==> config.mk <==
export PLATFORM = ihp-sg13g2
export DESIGN_NAME = reg_mem_arbiter
export DESIGN_NICKNAME = d
export VERILOG_FILES = /design/src/rtl/reg_mem_arbiter.sv
export SDC_FILE = /design/constraint.sdc
export NUM_CORES = 1
export LEC_CHECK = 0
export BUFFER_PORTS_ARGS = -buffer_cell sg13g2_buf_2
export CAP_MARGIN = 0
export CORE_AREA = 20 20 105 149
export CTS_CLUSTER_SIZE = 7
export DETAILED_ROUTE_END_ITERATION = 8
export DIE_AREA = 0 0 125 169
export GPL_TIMING_DRIVEN = 0
export PLACE_DENSITY = 0.9
export SETUP_SLACK_MARGIN = 0.15
export SYNTH_ARGS = -nofsm -noshare
export SYNTH_HDL_FRONTEND = slang
export SYNTH_SLANG_ARGS = --single-unit
==> constraint.sdc <==
create_clock -name clk -period 1.95 [get_ports clk]
set_input_delay 0.39 -clock clk [delete_from_list [all_inputs] [get_ports clk]]
set_output_delay 0.39 -clock clk [all_outputs]
set_load 0.05 [all_outputs]
==> src/rtl/reg_mem_arbiter.sv <==
// reg_mem_arbiter: shares the single-port settings register memory between
// port 0 (UART command handler) and port 1 (gamma datapath fetch).
// Round-robin grant, one transaction in flight, read-only window protection,
// out-of-range rejection and memory clear sequencing.
// Ports:
//   clk, rst                  core clock, async active-high reset
//   reqN_valid/we/addr/wdata  request from port N (held until reqN_ready)
//   reqN_ready                combinational accept
//   reqN_done/err/rdata       registered completion pulse, error, read data
//   clr_req / clr_ack         memory clear request level / issue pulse
//   mem_addr/data_in/we/reset registered memory controls
//   mem_data_out              memory read data, READ_LAT cycles after mem_addr
module reg_mem_arbiter #(
   parameter int unsigned DATA_WIDTH = 16,
   parameter int unsigned RO_DEPTH   = 128,
   parameter int unsigned RW_DEPTH   = 128,
   parameter int unsigned READ_LAT   = 1,
   localparam int unsigned AW        = $clog2(RO_DEPTH + RW_DEPTH)
) (
   input  logic                  clk,
   input  logic                  rst,
   input  logic                  req0_valid,
   input  logic                  req0_we,
   input  logic [AW-1:0]         req0_addr,
   input  logic [DATA_WIDTH-1:0] req0_wdata,
   output logic                  req0_ready,
   output logic                  req0_done,
   output logic                  req0_err,
   output logic [DATA_WIDTH-1:0] req0_rdata,
   input  logic                  req1_valid,
   input  logic                  req1_we,
   input  logic [AW-1:0]         req1_addr,
   input  logic [DATA_WIDTH-1:0] req1_wdata,
   output logic                  req1_ready,
   output logic                  req1_done,
   output logic                  req1_err,
   output logic [DATA_WIDTH-1:0] req1_rdata,
   input  logic                  clr_req,
   output logic                  clr_ack,
   output logic [AW-1:0]         mem_addr,
   output logic [DATA_WIDTH-1:0] mem_data_in,
   output logic                  mem_we,
   input  logic [DATA_WIDTH-1:0] mem_data_out,
   output logic                  mem_reset
);

   localparam int unsigned TOTAL = RO_DEPTH + RW_DEPTH;
   localparam int unsigned CW    = $clog2(READ_LAT + 1);

   typedef enum logic [1:0] {IDLE, RD_WAIT, RD_CAP} state_t;

   state_t                state;
   logic [CW-1:0]         rdCnt;
   logic                  rrPtr;
   logic                  curPort;

   logic                  bothValid;
   logic                  grantValid;
   logic                  grantPort;
   logic                  reqWe;
   logic [AW-1:0]         reqAddr;
   logic [DATA_WIDTH-1:0] reqWdata;
   logic                  outRange;
   logic                  roHit;
   logic                  reject;

   // Grant selection and access checks for the cycle a request is accepted.
   always_comb begin
      bothValid  = req0_valid && req1_valid;
      grantValid = !rst && (state == IDLE) && !clr_req && (req0_valid || req1_valid);
      grantPort  = bothValid ? rrPtr : req1_valid;
      req0_ready = grantValid && !grantPort;
      req1_ready = grantValid && grantPort;
      reqWe      = grantPort ? req1_we    : req0_we;
      reqAddr    = grantPort ? req1_addr  : req0_addr;
      reqWdata   = grantPort ? req1_wdata : req0_wdata;
      // One extra bit so the total depth is representable even when it is 2**AW.
      outRange   = (AW+1)'(reqAddr) >= (AW+1)'(TOTAL);
      roHit      = reqWe && ((AW+1)'(reqAddr) < (AW+1)'(RO_DEPTH));
      reject     = outRange || roHit;
   end

   // Arbiter FSM with all memory and completion outputs registered.
   always_ff @(posedge clk or posedge rst) begin
      if (rst) begin
         state       <= IDLE;
         rdCnt       <= '0;
         rrPtr       <= 1'b0;
         curPort     <= 1'b0;
         req0_done   <= 1'b0;
         req0_err    <= 1'b0;
         req0_rdata  <= '0;
         req1_done   <= 1'b0;
         req1_err    <= 1'b0;
         req1_rdata  <= '0;
         clr_ack     <= 1'b0;
         mem_addr    <= '0;
         mem_data_in <= '0;
         mem_we      <= 1'b0;
         mem_reset   <= 1'b0;
      end else begin
         // Pulse outputs default low; rdata is only non-zero alongside done.
         req0_done  <= 1'b0;
         req0_err   <= 1'b0;
         req0_rdata <= '0;
         req1_done  <= 1'b0;
         req1_err   <= 1'b0;
         req1_rdata <= '0;
         clr_ack    <= 1'b0;
         mem_we     <= 1'b0;
         mem_reset  <= 1'b0;

         case (state)
            IDLE: begin
               if (clr_req) begin
                  mem_reset <= 1'b1;
                  clr_ack   <= 1'b1;
               end else if (grantValid) begin
                  if (bothValid) rrPtr <= ~grantPort;
                  curPort <= grantPort;
                  if (reject || reqWe) begin
                     // Rejects and writes complete in the cycle after accept.
                     if (grantPort) begin
                        req1_done <= 1'b1;
                        req1_err  <= reject;
                     end else begin
                        req0_done <= 1'b1;
                        req0_err  <= reject;
                     end
                     if (!reject) begin
                        mem_addr    <= reqAddr;
                        mem_data_in <= reqWdata;
                        mem_we      <= 1'b1;
                     end
                  end else begin
                     mem_addr <= reqAddr;
                     rdCnt    <= CW'(READ_LAT);
                     state    <= RD_WAIT;
                  end
               end
            end
            RD_WAIT: begin
               // Stays READ_LAT cycles so RD_CAP lines up with valid read data.
               if (rdCnt == CW'(1)) state <= RD_CAP;
               else                 rdCnt <= rdCnt - CW'(1);
            end
            RD_CAP: begin
               if (curPort) begin
                  req1_done  <= 1'b1;
                  req1_rdata <= mem_data_out;
               end else begin
                  req0_done  <= 1'b1;
                  req0_rdata <= mem_data_out;
               end
               state <= IDLE;
            end
            default: state <= IDLE;
         endcase
      end
   end

endmodule

== Word level (Yosys, flattened, before mapping) ==
Index checks and enable logic that the tools add are counted.
Storage, ports and cells
  bits in registers: 67
  input port bits: 71
  output and inout port bits: 65
  word-level logic and storage cells: 95
Operators by class
  add/sub/neg operators: 1
  order comparisons: 1
  equality and inequality tests: 7
  multiplexer cells: 49
  bitwise gates (word level): 3
  reductions and logical operators: 20
Operator list (number)
  2-to-1 mux 16 bit: 5
  2-to-1 mux 1 bit: 33
  2-to-1 mux 8 bit: 3
  AND reduction 4 bit: 4
  != test 2 bit, second input constant: 5
  less-than comparator 8 bit, second input constant: 1
  2-to-1 mux 2 bit: 4
  logical AND 1 bit: 7
  case mux 1 bit (2 select lines): 3
  AND reduction 5 bit: 1
  case mux 2 bit (2 select lines): 1
  logical NOT 1 bit: 3
  inverter 1 bit: 3
  AND reduction 3 bit: 1
  == test 2 x 1 -> 1 bit, second input constant: 1
  == test 2 bit, second input constant: 1
  logical NOT 2 bit: 1
  logical OR 1 bit: 2
  nonzero test 2 bit: 1
  subtractor 1 bit, second input constant: 1

== Logic depth before layout (Yosys ltp) ==
Gate-level depths: netlist (run 1).
  depth after elaboration: 10
  mapped depth: 7
  depth with buffers taken out: 4

== Worst setup path after synthesis (run 1) ==
No wires, ideal clock.
  kind: input to output
  start: in req1_valid
  end: out req1_ready
  data arrival time: 1.121 ns
  required time: 1.560 ns
  setup slack: 0.439 ns
  cell stages on the path: 4
  buffers on the path: 2
  cells stage by stage: buf_2 > nand2_2 > buf_2 > nor2_1
Between the ends
  cells in the longest elaborated chain, start to end: 3
  elaborated cells on any way between the ends: 5
  classes of those cells: 1 x mux; 4 x reduce/logical
Ends and longest elaborated chain
  start, declared: RTL line 30  | input logic req1_valid,
  logical AND 1 bit or logical OR 1 bit (tied branches): RTL line 69, 70
  2-to-1 mux 1 bit or logical AND 1 bit (tied branches): RTL line 71, 70
  logical AND 1 bit (*): RTL line 73  | req1_ready = grantValid && grantPort;
  end, declared: RTL line 34  | output logic req1_ready,
Every way passes the cells marked *; elsewhere a longest branch is shown, timed or not.

== Final worst setup path (run 1) ==
  start: reg rrPtr
  end: out req1_ready
Between the ends
  cells in the longest elaborated chain, start to end: 2
Ends and longest elaborated chain
  start, declared: RTL line 54  | logic rrPtr;
  start signal, assigned: RTL line 119  | if (bothValid) rrPtr <= ~grantPort;
  2-to-1 mux 1 bit: RTL line 71  | grantPort = bothValid ? rrPtr : req1_valid;
  logical AND 1 bit: RTL line 73
No other way between the ends.

==> tab_implementation.tex, run 1 <==
\begin{tabular}{lr}
\hline
Metric & Value \\
\hline
\multicolumn{2}{l}{\textbf{Outcome}} \\
\quad Run status & finished, violations left \\
\quad Violated checks & fanout limit \\
\multicolumn{2}{l}{\textbf{Yosys}} \\
\quad Area share of xor/xnor cells in the synthesized design & 0.00292 \\
\quad Library cell occupying the most area in the post-synthesis netlist & dfrbpq\_1 \\
\quad Cell area after technology mapping & 0.00497 sq mm \\
\quad Avg Cell Area, Syn & 24.5 sq um \\
\quad Sequential-to-total area share from yosys stat & 0.661 \\
\quad Fraction of the mapped netlist area in compound gates & 0.0263 \\
\quad Post-Syn Instances & 203 \\
\quad Area share of and/or/nand/nor cells after synthesis & 0.107 \\
\quad Main flop type after synthesis & dfrbpq\_1 \\
\quad Post-synth cell types & 25 \\
\quad Total nets after synthesis & 274 \\
\quad Synthesis Warnings & 1 \\
\quad Combinational family with the most area after synthesis & multiplexers \\
\quad Total of flip-flops plus latches after synthesis & 67 \\
\quad Yosys top cell area share & 0.661 \\
\quad Mux contribution to synthesized area & 0.168 \\
\quad Top cells by area, synth & dfrbpq\_1 66\%, mux2\_1 17\%, and2\_1 6.2\% \\
\multicolumn{2}{l}{\textbf{Global routing}} \\
\quad Global routing usage on Metal2 & 0.193 \\
\quad Via count of the first global-routing pass & 2,146 \\
\quad Total global-route track usage & 0.0739 \\
\quad GRT busiest layer & Metal2 \\
\quad Wire length of the first global-routing pass & 16.4 mm \\
\quad Pin count of the biggest net entering global routing & 17 \\
\quad Metal3 Use GR & 0.112 \\
\quad Metal4 Use GR & 0 \\
\quad Total gr overflow & 0 \\
\quad Number of antenna violations at the first check in global routing & 0 \\
\multicolumn{2}{l}{\textbf{Placed design}} \\
\quad HPWL reported at the end of detailed placement & 9.20 mm \\
\quad Cell area after placement & 0.00631 sq mm \\
\quad Count of input and output buffers & 134 \\
\quad Worst slack at placement & 0.0913 ns \\
\quad Routability congestion estimate from global placement & 0.575 \\
\multicolumn{2}{l}{\textbf{Timing}} \\
\quad Count of final setup violators & 0 \\
\quad Final WS setup & 0.297 ns \\
\quad Worst-Margin Slew & 0.318 ns \\
\quad Accumulated negative setup slack & 0 ns \\
\quad Min Clock Period, post-route & 1.65 ns \\
\quad Count of final hold-check violations & 0 \\
\quad RSZ-0062 raised after global routing & no \\
\quad Max-slew violations & 0 \\
\quad Worst-case headroom to the max-slew limit & 0.873 \\
\quad Max-fanout violation count & 1 \\
\quad Maximum frequency from static timing analysis & 605 MHz \\
\quad Share of the clock period used by the worst path & 0.848 \\
\quad Clock tree skew after final layout & 0.00795 ns \\
\multicolumn{2}{l}{\textbf{Critical path}} \\
\quad Critical Path Source Type & flop \\
\quad End of the worst register-to-register path & mem\_data\_in[15]\$\_DFFE\_PP0P\_ \\
\quad Crit-path max cell delay & 0.20 ns \\
\quad Critical-path maximum fanout & 8 \\
\quad Critical path type & flop to output pin \\
\quad R2r startpoint & rrPtr\$\_DFFE\_PP0P\_ \\
\quad Cell chain of the critical path & nand2b\_2 -> nand2\_2 -> buf\_2 -> buf\_2 -> nor2\_1 -> buf\_4 \\
\quad Critical Path Most Common Cell & buf\_2 \\
\quad Register-to-register setup slack & 0.58 ns \\
\quad Worst path top cell family by delay & buffers and inverters \\
\quad Reg2Reg Depth & 7 \\
\quad Crit. End Element & output pin \\
\quad Arrival time worst endpoint & 1.26 ns \\
\quad Crit-path slowest cell & dfrbpq\_1 \\
\quad Req. time, crit path & 1.56 ns \\
\quad CP bufs+invs & 3 \\
\multicolumn{2}{l}{\textbf{Finish}} \\
\quad Final Cell Area & 0.00678 sq mm \\
\quad Area growth from synthesis to layout & 36.6\% \\
\quad Layout Nets & 445 \\
\quad Fraction of final layout cells with drive strength greater than 1 & 0.418 \\
\quad Inserted Diodes & 0 \\
\multicolumn{2}{l}{\textbf{CTS}} \\
\quad Number of clock sinks & 67 \\
\quad H-tree levels & 4 \\
\quad Number of buffers created by CTS & 17 \\
\quad CTS Root Cell & buf\_4 \\
\quad Maximum count of clock buffers along a single path & 2 \\
\quad Clock latency at the later pin of the worst-skew pair & 0.33 ns \\
\quad Clock tree from TritonCTS & done \\
\quad Clock slew at the register clock pins of the worst setup and hold paths & 0.03 ns \\
\multicolumn{2}{l}{\textbf{Pwr}} \\
\quad Areal power density over the cells & 624 mW/mm\^{}2 \\
\quad Worst vdd ir & 16.2 mV \\
\quad Standby leakage power & 291 nW \\
\multicolumn{2}{l}{\textbf{Floorplan}} \\
\quad Number of placement rows & 33 \\
\quad DIE HEIGHT & 169 um \\
\quad Tap cell count & 0 \\
\quad Number of primary I/O pins & 136 \\
\quad Initial core utilization & 0.471 \\
\quad Die width & 125 um \\
\quad Core ar. & 0.0105 sq mm \\
\quad Area enclosed by the die boundary & 0.0211 sq mm \\
\multicolumn{2}{l}{\textbf{Drt}} \\
\quad Count of vias placed by the detailed router & 1,982 \\
\quad Final routed DRC violation total & 0 \\
\quad First-pass iteration count of the detailed router & 4 \\
\quad Post-detailed-route count of antenna-violating nets & 0 \\
\quad Post-DR wirelength/cell & 28.8 um \\
\quad Total Wirelength & 11.1 mm \\
\quad DRC violation total after the first TritonRoute iteration & 70 \\
\quad Average via count per standard cell & 5.15 \\
\multicolumn{2}{l}{\textbf{Worst hold path}} \\
\quad Type of the tightest min-delay check & input pin to flop \\
\quad WHS Endpoint & req1\_rdata[14]\$\_DFF\_PP0\_ \\
\quad Worst hold path depth & 2 \\
\quad Hold Crit Start & mem\_data\_out[14] \\
\multicolumn{2}{l}{\textbf{Job}} \\
\quad Max-capacitance violation count & 0 \\
\hline
\end{tabular}
-- metrics by stage --
step | power (mW) | hold WS (ns) | cells | util
global placement | 3.21 | 0.262 | 337 | 0.587
global route | 4.39 | 0.175 | 385 | 0.644
floorplan | 2.92 | 0.258 | 203 | -
detailed placement | 3.24 | 0.283 | 354 | 0.598
CTS | 4.27 | 0.201 | 385 | 0.644
finish | 4.23 | 0.217 | 385 | 0.644
-- how the worst max path moves through the flow --
stage,slack (ns),endpoint,cells past startpoint,from
after floorplan,0.18,curPort$_DFFE_PP0P_,1,rst
after global placement,-0.19,req1_rdata[13]$_DFF_PP0_,2,rst
after detailed placement,0.09,req1_ready,7,req1_valid
after CTS,0.27,req1_ready,6,rrPtr$_DFFE_PP0P_
after global routing,0.21,req1_ready,6,rrPtr$_DFFE_PP0P_
final,0.30,req1_ready,6,rrPtr$_DFFE_PP0P_
-- report_power, final --
| group | switching, mW | internal (mW) | total (mW) |
|---|---|---|---|
| Sequential | 0.0789 | 2.19 | 2.27 |
| Combinational | 0.592 | 0.352 | 0.944 |
| Clock | 0.384 | 0.637 | 1.02 |
-- final cells by class --
| class | count | area, sq um |
|---|---|---|
| Timing Repair Buffer | 152 | 1350 |
| Inverter | 9 | 49.0 |
| Clock inverter | 13 | 70.8 |
| Multi-Input combinational cell | 117 | 1510 |
| Buffer | 10 | 125 |
| Fill cell | 496 | 3760 |
| Clock buffer | 17 | 392 |
| Sequential cell | 67 | 3280 |
-- flip-flops by register name (all words and copies together), names as in the netlist --
signal,cells
mem_data_in,16
req0_rdata,16
req1_rdata,16
mem_addr,8
state,2
curPort,1
mem_reset,1
mem_we,1
rdCnt,1
req0_done,1
req0_err,1
req1_done,1
req1_err,1
rrPtr,1
-- cell usage after synthesis (2+ instances only) --
cell,n
and2_1,34
nor2_1,4
buf_2,4
dfrbpq_1,67
nand3_1,6
mux2_1,46
o21ai_1,8
nor2b_1,4
buf_1,4
a21oi_1,2
a21o_1,2
inv_1,9
-- what timing repair did --
item / 4_1_cts / 5_1_grt
setup buffers: 1 / 0
setup endpoints to repair: 2 / 0
gates resized for setup: 2 / 0
hold buffers: 0 / 0
endpoints found under the hold margin: 0 / 0
-- metal layers --
metal	vias to the layer above	wire length [um]
Metal5	-	0
Metal4	0	49
Metal3	12	4790
Metal2	880	6250
Metal1	1090	-
-- placed cells by master, fill, tap and decap left out --
master / count
buf_2: 138
dfrbpq_1: 67
mux2_1: 46
and2_1: 34
inv_1: 22
buf_1: 21
buf_8: 16
o21ai_1: 8
nand3_1: 6
nor2b_1: 4
nor2_1: 4
buf_4: 3
a21oi_1: 2
a21o_1: 2
nand2b_2: 1
and4_1: 1
nand2_1: 1
or4_1: 1
a21oi_2: 1
buf_16: 1
nand2_2: 1
nor3_1: 1
nand4_1: 1
nor4_1: 1
xnor2_1: 1
nand2b_1: 1
-- cell families (layout without fill, tap and decap cells) --
family | count (synthesis) | in the layout
and+or+nand+nor | 57 | 57
AOI/OAI and AO/OA | 13 | 13
xor gates and xnor gates | 1 | 1
DFF | 67 | 67
buffers and inverters | 19 | 201
muxes | 46 | 46
Power figures use the tool's default switching activity.
==> run 2, diff against run 1 <==
Settings changed: CORE_AREA 20 20 105 149 to 20 20 109 156, DIE_AREA 0 0 125 169 to 0 0 129 176, PLACE_DENSITY 0.9 to 0.86.
Clock period 1.95 ns to 1.4 ns, I/O delays scaled along.
==> run 2 against run 1 <==
Effect of this change:
- the flow finishes with violations (fanout limit, setup timing)
- combinational power up 49%
- via count is 5.5% higher
- non-clock buffer count increased by 30
- sequential share of layout area down 2.4 points
- worst hold slack lost 0.12 ns
- clock skew shrank 0.0015 ns
- sequential power increased by 39%
- critical path depth increased by 9
- power is 42% higher
- register-to-register slack worse by 0.58 ns
- final area up 5.4%
- first-iteration DRC count increased by 47%
- critical endpoint is now curPort$_DFFE_PP0P_
- largest power group unchanged
==> tab_implementation.tex, run 2 (synthesis gave the netlist of run 1 again) <==
\begin{tabular}{lr}
\hline
Metric & Value \\
\hline
\multicolumn{2}{l}{\textbf{Outcome}} \\
\quad Run status & finished, violations left (unchanged) \\
\quad Violated checks & fanout limit, setup timing (was fanout limit) \\
\multicolumn{2}{l}{\textbf{Finish}} \\
\quad Final cell utilization of the core & 0.608 (was 0.644) \\
\quad Registers with the highest flip-flop counts & mem\_data\_in: 16 flops, req0\_rdata: 16 flops, req1\_rdata: 16 flops (unchanged) \\
\quad Inserted Diodes & 0 (unchanged) \\
\quad Area growth from synthesis to layout & 43.9\% (was 36.6\%) \\
\quad Layout Nets & 475 (was 445) \\
\quad Most common cell after layout, fill and taps aside & buf\_2 (unchanged) \\
\quad Fraction of final layout cells with drive strength greater than 1 & 0.434 (was 0.418) \\
\quad Most used cells in the layout excluding fill and tap cells & 144 x buf\_2, 64 x dfrbpq\_1, 46 x mux2\_1, 39 x buf\_1, 33 x and2\_1 (was 138 x buf\_2, 67 x dfrbpq\_1, 46 x mux2\_1, 34 x and2\_1, 22 x inv\_1) \\
\quad Number of inserted filler cells in the final layout & 594 (was 496) \\
\multicolumn{2}{l}{\textbf{CTS}} \\
\quad CTS Root Cell & buf\_4 (unchanged) \\
\quad Clock latency at the later pin of the worst-skew pair & 0.34 ns (was 0.33 ns) \\
\quad Number of buffers created by CTS & 17 (unchanged) \\
\quad Number of clock sinks & 67 (unchanged) \\
\quad Hold\_buf cts & 0 (unchanged) \\
\quad Clock tree from TritonCTS & done (unchanged) \\
\quad Clock slew at the register clock pins of the worst setup and hold paths & 0.03 ns (about the same) \\
\quad H-tree levels & 4 (unchanged) \\
\quad Maximum count of clock buffers along a single path & 2 (unchanged) \\
\multicolumn{2}{l}{\textbf{Timing}} \\
\quad Max-slew violations & 0 (unchanged) \\
\quad Min Clock Period, post-route & 1.40 ns \\
\quad Max-fanout violation count & 1 (unchanged) \\
\quad Count of final hold-check violations & 0 (unchanged) \\
\quad Count of final setup violators & 1 (was 0) \\
\quad Clock tree skew after final layout & 0.00649 ns (was 0.00795 ns) \\
\quad Share of the clock period used by the worst path & 1.00 \\
\quad Final hold slack & 0.0941 ns (was 0.217 ns) \\
\quad Maximum frequency from static timing analysis & 714 MHz \\
\quad Worst-Margin Slew & 0.259 ns (was 0.318 ns) \\
\quad Worst-case headroom to the max-slew limit & 0.897 (was 0.873) \\
\quad Final WS setup & -0.00132 ns (was 0.297 ns) \\
\quad RSZ-0062 raised after global routing & yes (was no) \\
\multicolumn{2}{l}{\textbf{Placed design}} \\
\quad Routability congestion estimate from global placement & 0.553 (was 0.575) \\
\quad Count of input and output buffers & 134 (unchanged) \\
\quad HPWL reported at the end of detailed placement & 9.11 mm (was 9.20 mm) \\
\multicolumn{2}{l}{\textbf{Critical path}} \\
\quad CP bufs+invs & 11 (was 3) \\
\quad Critical Path Most Common Cell & buf\_1 (was buf\_2) \\
\quad Crit-path slowest cell & dfrbpq\_2 (was dfrbpq\_1) \\
\quad Worst path top cell family by delay & buffers and inverters (unchanged) \\
\quad Arrival time worst endpoint & 1.62 ns (was 1.26 ns) \\
\quad Critical Path Source Type & flop (unchanged) \\
\quad Req. time, crit path & 1.62 ns (was 1.56 ns) \\
\quad Critical-path maximum fanout & 7 (was 8) \\
\quad Crit-path max cell delay & 0.18 ns (was 0.20 ns) \\
\quad Critical path type & flop to flop (was flop to output pin) \\
\quad Crit. End Element & flop (was output pin) \\
\quad Cell chain of the critical path & nand2b\_2 -> nand2\_2 -> buf\_8 -> buf\_16 -> nor2\_2 -> buf\_1 -> buf\_2 -> buf\_2 -> buf\_1 -> buf\_1 -> buf\_1 -> buf\_1 -> buf\_1 -> buf\_1 -> a21o\_1 (was nand2b\_2 -> nand2\_2 -> buf\_2 -> buf\_2 -> nor2\_1 -> buf\_4) \\
\multicolumn{2}{l}{\textbf{Global routing}} \\
\quad Total global-route track usage & 0.0719 (was 0.0739) \\
\quad Via count of the first global-routing pass & 2,222 (was 2,146) \\
\quad Pin count of the biggest net entering global routing & 17 (unchanged) \\
\quad Wire length of the first global-routing pass & 16.9 mm (was 16.4 mm) \\
\quad Number of antenna violations at the first check in global routing & 0 (unchanged) \\
\quad Total gr overflow & 0 (unchanged) \\
\multicolumn{2}{l}{\textbf{Drt}} \\
\quad Wire length on Metal4 & 215 um (was 49 um) \\
\quad Final routed DRC violation total & 0 (unchanged) \\
\quad Total length of routed Metal3 wires & 4.85 mm (was 4.79 mm) \\
\quad DRC violation total after the first TritonRoute iteration & 103 (was 70) \\
\quad Total Wirelength & 11.8 mm (was 11.1 mm) \\
\quad DRT Metal2 WL & 6.74 mm (was 6.25 mm) \\
\quad Count of vias placed by the detailed router & 2,091 (was 1,982) \\
\quad Post-DR wirelength/cell & 28.5 um (was 28.8 um) \\
\quad Average via count per standard cell & 5.04 (was 5.15) \\
\quad First-pass iteration count of the detailed router & 4 (unchanged) \\
\quad Post-detailed-route count of antenna-violating nets & 0 (unchanged) \\
\multicolumn{2}{l}{\textbf{Floorplan}} \\
\quad Number of primary I/O pins & 136 (unchanged) \\
\quad DIE HEIGHT & 176 um (was 169 um) \\
\quad Core ar. & 0.0117 sq mm (was 0.0105 sq mm) \\
\quad Die width & 129 um (was 125 um) \\
\quad Initial core utilization & 0.423 (was 0.471) \\
\quad Number of placement rows & 35 (was 33) \\
\quad Tap cell count & 0 (unchanged) \\
\quad Area enclosed by the die boundary & 0.0227 sq mm (was 0.0211 sq mm) \\
\multicolumn{2}{l}{\textbf{Pwr}} \\
\quad Share of power burned in the clock network & 0.239 (was 0.241) \\
\quad Design internal power & 4.50 mW (was 3.18 mW) \\
\quad Sequential cell fraction of total power & 0.526 (was 0.536) \\
\quad Net switching power & 1.50 mW (was 1.05 mW) \\
\quad Areal power density over the cells & 840 mW/mm\^{}2 (was 624 mW/mm\^{}2) \\
\quad Switching share of power & 0.251 (was 0.249) \\
\quad Standby leakage power & 344 nW (was 291 nW) \\
\quad Part of the total power dissipated in combinational logic & 0.235 (was 0.223) \\
\quad Worst vdd ir & 10.8 mV (was 16.2 mV) \\
\multicolumn{2}{l}{\textbf{Job}} \\
\quad Max-capacitance violation count & 0 (unchanged) \\
\multicolumn{2}{l}{\textbf{Worst hold path}} \\
\quad Type of the tightest min-delay check & input pin to flop (unchanged) \\
\hline
\end{tabular}
run 2: cell count changes in the layout (fill, tap and decap cells not counted), sizes merged:
cell and change:
buf +30
run 2: metal layers:
metal   track usage  part of all wire
Metal5            0                 0
Metal4            0             0.018
Metal3        0.106              0.41
Metal2        0.190              0.57
run 2: area by class of cell:
| cell class | instances | area, sq um | share of cell area |
|---|---|---|---|
| multi-input combinational | 117 | 1520 | 0.212 |
| buffer | 10 | 152 | 0.0213 |
| timing repair buffer | 182 | 1670 | 0.234 |
| clock buffer | 17 | 392 | 0.0548 |
| sequential | 67 | 3290 | 0.460 |
| inverter | 9 | 50.8 | 0.00711 |
| clock inverter | 13 | 70.8 | 0.00990 |
run 2: timing repair:
item,CTS,global route
resized for setup,15,14
endpoints found under the setup margin,25,34
pin swaps,3,3
setup buffers,18,12
hold endpoints to repair,0,0
run 2: path summary, 6_finish.rpt:
kind / start / to / slack (ns) / cells past startpoint
setup / recovery: rrPtr$_DFFE_PP0P_ / curPort$_DFFE_PP0P_ / -0.001 / 15
setup reg to reg: rrPtr$_DFFE_PP0P_ / curPort$_DFFE_PP0P_ / -0.001 / 15
hold reg to reg: state[0]$_DFFE_PP0P_ / mem_reset$_DFF_PP0_ / 0.28 / 1
hold / removal: mem_data_out[12] / req0_rdata[12]$_DFF_PP0_ / 0.09 / 2
min in group asynchronous: rst / mem_data_in[1]$_DFFE_PP0P_ / 0.31 / 3
max in group asynchronous: rst / mem_data_in[5]$_DFFE_PP0P_ / 0.43 / 6
run 2: stage by stage:
step / instance area (sq um) / setup WS [ns] / setup TNS (ns) / power, mW / std cells
6_report: 7150 / -0.00132 / -0.00132 / 6.01 / 415
5_1_grt: 7150 / -0.0686 / -0.0741 / 6.23 / 415
4_1_cts: 6990 / 0.0508 / 0 / 6.01 / 403
3_5_place_dp: 6320 / -0.176 / -1.65 / 4.51 / 355
3_3_place_gp: 6190 / 0.0625 / 0 / 4.47 / 337
2_1_floorplan: 4970 / 0.257 / 0 / 4.06 / 203
run 2: power groups by stage:
stage	Clock [mW]	Sequential, mW	Combinational, mW
global placement	0	3.18	1.29
detailed placement	0	3.18	1.32
global route	1.55	3.19	1.49
finish	1.44	3.16	1.41
floorplan	0	3.69	0.369
CTS	1.46	3.16	1.38
==> run 3, diff against run 2 <==
Settings changed: SETUP_SLACK_MARGIN 0.15 to 0.5.
==> run 3 against run 2 <==
Effect of this change:
- clock-buffer cell count is the same
- global-route usage is 0.79 points higher
- worst setup slack improved by 0.075 ns
- power is 13% higher
- the flow finishes with violations (fanout limit)
- maximum frequency increased by 5.6%
- largest power group unchanged
- clock skew down 0.0030 ns
- register-to-register slack better by 0.14 ns
==> tab_implementation.tex, run 3 (synthesis gave the netlist of run 1 again) <==
\begin{tabular}{lr}
\hline
Metric & Value \\
\hline
\multicolumn{2}{l}{\textbf{Outcome}} \\
\quad Run status & finished, violations left (unchanged) \\
\quad Violated checks & fanout limit (was fanout limit, setup timing) \\
\multicolumn{2}{l}{\textbf{Timing}} \\
\quad Count of final setup violators & 0 (was 1) \\
\quad Min Clock Period, post-route & 1.33 ns (was 1.40 ns) \\
\quad Max-fanout violation count & 1 (unchanged) \\
\quad Maximum frequency from static timing analysis & 754 MHz (was 714 MHz) \\
\quad Max-slew violations & 0 (unchanged) \\
\quad Clock tree skew after final layout & 0.00345 ns (was 0.00649 ns) \\
\quad Worst-case headroom to the max-slew limit & 0.901 (was 0.897) \\
\quad Worst-Margin Slew & 0.247 ns (was 0.259 ns) \\
\quad RSZ-0062 raised after global routing & yes (unchanged) \\
\quad Share of the clock period used by the worst path & 0.948 (was 1.00) \\
\quad Final WS setup & 0.0733 ns (was -0.00132 ns) \\
\quad Count of final hold-check violations & 0 (unchanged) \\
\multicolumn{2}{l}{\textbf{Drt}} \\
\quad Post-detailed-route count of antenna-violating nets & 0 (unchanged) \\
\quad Count of vias placed by the detailed router & 2,247 (was 2,091) \\
\quad Average via count per standard cell & 5.20 (was 5.04) \\
\quad First-pass iteration count of the detailed router & 4 (unchanged) \\
\quad DRC violation total after the first TritonRoute iteration & 73 (was 103) \\
\quad Total Wirelength & 13.6 mm (was 11.8 mm) \\
\quad Post-DR wirelength/cell & 31.5 um (was 28.5 um) \\
\quad Final routed DRC violation total & 0 (unchanged) \\
\multicolumn{2}{l}{\textbf{Pwr}} \\
\quad Worst vdd ir & 7.38 mV (was 10.8 mV) \\
\quad Final Power & 6.76 mW (was 6.01 mW) \\
\quad Standby leakage power & 312 nW (was 344 nW) \\
\quad Areal power density over the cells & 790 mW/mm\^{}2 (was 840 mW/mm\^{}2) \\
\multicolumn{2}{l}{\textbf{Critical path}} \\
\quad Crit. End Element & output pin (was flop) \\
\quad Arrival time worst endpoint & 1.05 ns (was 1.62 ns) \\
\quad Critical-path maximum fanout & 2 (was 7) \\
\quad Critical Path Source Type & flop (unchanged) \\
\quad Req. time, crit path & 1.12 ns (was 1.62 ns) \\
\quad Critical path type & flop to output pin (was flop to flop) \\
\multicolumn{2}{l}{\textbf{CTS}} \\
\quad Clock latency at the later pin of the worst-skew pair & 0.33 ns (was 0.34 ns) \\
\quad Hold\_buf cts & 0 (unchanged) \\
\quad CTS Root Cell & buf\_4 (unchanged) \\
\quad Maximum count of clock buffers along a single path & 2 (unchanged) \\
\quad Clock tree from TritonCTS & done (unchanged) \\
\quad Number of clock sinks & 67 (unchanged) \\
\quad Number of buffers created by CTS & 17 (unchanged) \\
\quad H-tree levels & 4 (unchanged) \\
\quad Clock slew at the register clock pins of the worst setup and hold paths & 0.03 ns (about the same) \\
\multicolumn{2}{l}{\textbf{Floorplan}} \\
\quad Number of primary I/O pins & 136 (unchanged) \\
\quad Area enclosed by the die boundary & 0.0227 sq mm (unchanged) \\
\quad Core ar. & 0.0117 sq mm (unchanged) \\
\quad Tap cell count & 0 (unchanged) \\
\quad Number of placement rows & 35 (unchanged) \\
\quad Die width & 129 um (unchanged) \\
\quad DIE HEIGHT & 176 um (unchanged) \\
\quad Initial core utilization & 0.423 (unchanged) \\
\multicolumn{2}{l}{\textbf{Placed design}} \\
\quad HPWL reported at the end of detailed placement & 9.24 mm (was 9.11 mm) \\
\quad Cell area after placement & 0.00638 sq mm (was 0.00632 sq mm) \\
\quad Routability congestion estimate from global placement & 0.572 (was 0.553) \\
\quad Count of input and output buffers & 134 (unchanged) \\
\quad Worst slack at placement & -0.173 ns (was -0.176 ns) \\
\multicolumn{2}{l}{\textbf{Worst hold path}} \\
\quad Type of the tightest min-delay check & input pin to flop (unchanged) \\
\multicolumn{2}{l}{\textbf{Finish}} \\
\quad Most used cells in the layout excluding fill and tap cells & 92 x buf\_8, 76 x buf\_2, 50 x buf\_1, 46 x mux2\_1, 46 x dfrbpq\_2 (was 144 x buf\_2, 64 x dfrbpq\_1, 46 x mux2\_1, 39 x buf\_1, 33 x and2\_1) \\
\quad Storage cell area & 0.00337 sq mm (was 0.00329 sq mm) \\
\quad Final Cell Area & 0.00855 sq mm (was 0.00715 sq mm) \\
\quad Final cell utilization of the core & 0.728 (was 0.608) \\
\quad Number of inserted filler cells in the final layout & 457 (was 594) \\
\quad Fraction of final layout cells with drive strength greater than 1 & 0.537 (was 0.434) \\
\quad Layout Nets & 492 (was 475) \\
\quad Area growth from synthesis to layout & 72.2\% (was 43.9\%) \\
\quad Inserted Diodes & 0 (unchanged) \\
\quad Registers with the highest flip-flop counts & mem\_data\_in: 16 flops, req0\_rdata: 16 flops, req1\_rdata: 16 flops (unchanged) \\
\quad Total area of multi-input combinational cells & 0.00153 sq mm (was 0.00152 sq mm) \\
\quad Most common cell after layout, fill and taps aside & buf\_8 (was buf\_2) \\
\multicolumn{2}{l}{\textbf{Global routing}} \\
\quad Number of antenna violations at the first check in global routing & 0 (unchanged) \\
\quad Total global-route track usage & 0.0798 (was 0.0719) \\
\quad Pin count of the biggest net entering global routing & 17 (unchanged) \\
\quad Via count of the first global-routing pass & 2,261 (was 2,222) \\
\quad Total gr overflow & 0 (unchanged) \\
\quad Wire length of the first global-routing pass & 18.7 mm (was 16.9 mm) \\
\multicolumn{2}{l}{\textbf{Job}} \\
\quad Max-capacitance violation count & 0 (unchanged) \\
\hline
\end{tabular}
run 3: path summary, 6_finish.rpt:
path / endpoint / slack (ns) / cells past startpoint / from
max: req0_ready / 0.07 / 4 / state[1]$_DFFE_PP0P_
min: req1_rdata[7]$_DFF_PP0_ / 0.10 / 2 / mem_data_out[7]
max reg2reg: mem_data_in[6]$_DFFE_PP0P_ / 0.14 / 9 / rrPtr$_DFFE_PP0P_
min reg2reg: state[0]$_DFFE_PP0P_ / 0.28 / 1 / rdCnt$_DFFE_PP0P_
max in group asynchronous: req0_rdata[1]$_DFF_PP0_ / 0.59 / 5 / rst
min in group asynchronous: mem_data_in[8]$_DFFE_PP0P_ / 0.36 / 3 / rst
run 3: metal layers:
metal / GRT usage / wire length [um] / vias up
Metal5: 0 / 13 / -
Metal4: 0 / 252 / 2
Metal3: 0.109 / 5340 / 45
Metal2: 0.221 / 7990 / 1015
Metal1: - / - / 1185
run 3: metrics by stage:
| step | TNS (ns) | cells | hold WS [ns] |
|---|---|---|---|
| after floorplan | 0 | 203 | 0.258 |
| after global placement | 0 | 337 | 0.263 |
| after detailed placement | -1.50 | 355 | 0.283 |
| after CTS | 0 | 410 | 0.0927 |
| after global routing | 0 | 432 | 0.0817 |
| final | 0 | 432 | 0.104 |
run 3: what timing repair did:
action,CTS,global route
cloned,0,0
pin swaps,4,6
endpoints found under the setup margin,113,126
resized for setup,191,34
setup buffers,25,22
run 3: cell type report:
| class | count | share of cell area |
|---|---|---|
| clock buffers | 17 | 0.0458 |
| multi-input cells | 117 | 0.179 |
| flip-flops and latches | 67 | 0.394 |
| repair buffers | 199 | 0.335 |
| inverters | 9 | 0.00700 |
| clock inverters | 13 | 0.00827 |
| plain buffers | 10 | 0.0310 |
run 3: worst max-delay path: stages (launching register included):
cell and delay (ns):
dfrbpq_2 0.19, or4_1 0.23, a21oi_2 0.08, and2_2 0.13, buf_8 0.09
run 3: power by group:
part / switching (mW) / total [mW] / internal [mW]
clock: 0.566 / 1.45 / 0.887
sequential: 0.172 / 3.29 / 3.12
combinational: 0.918 / 2.02 / 1.10
total: 1.66 / 6.76 / 5.10
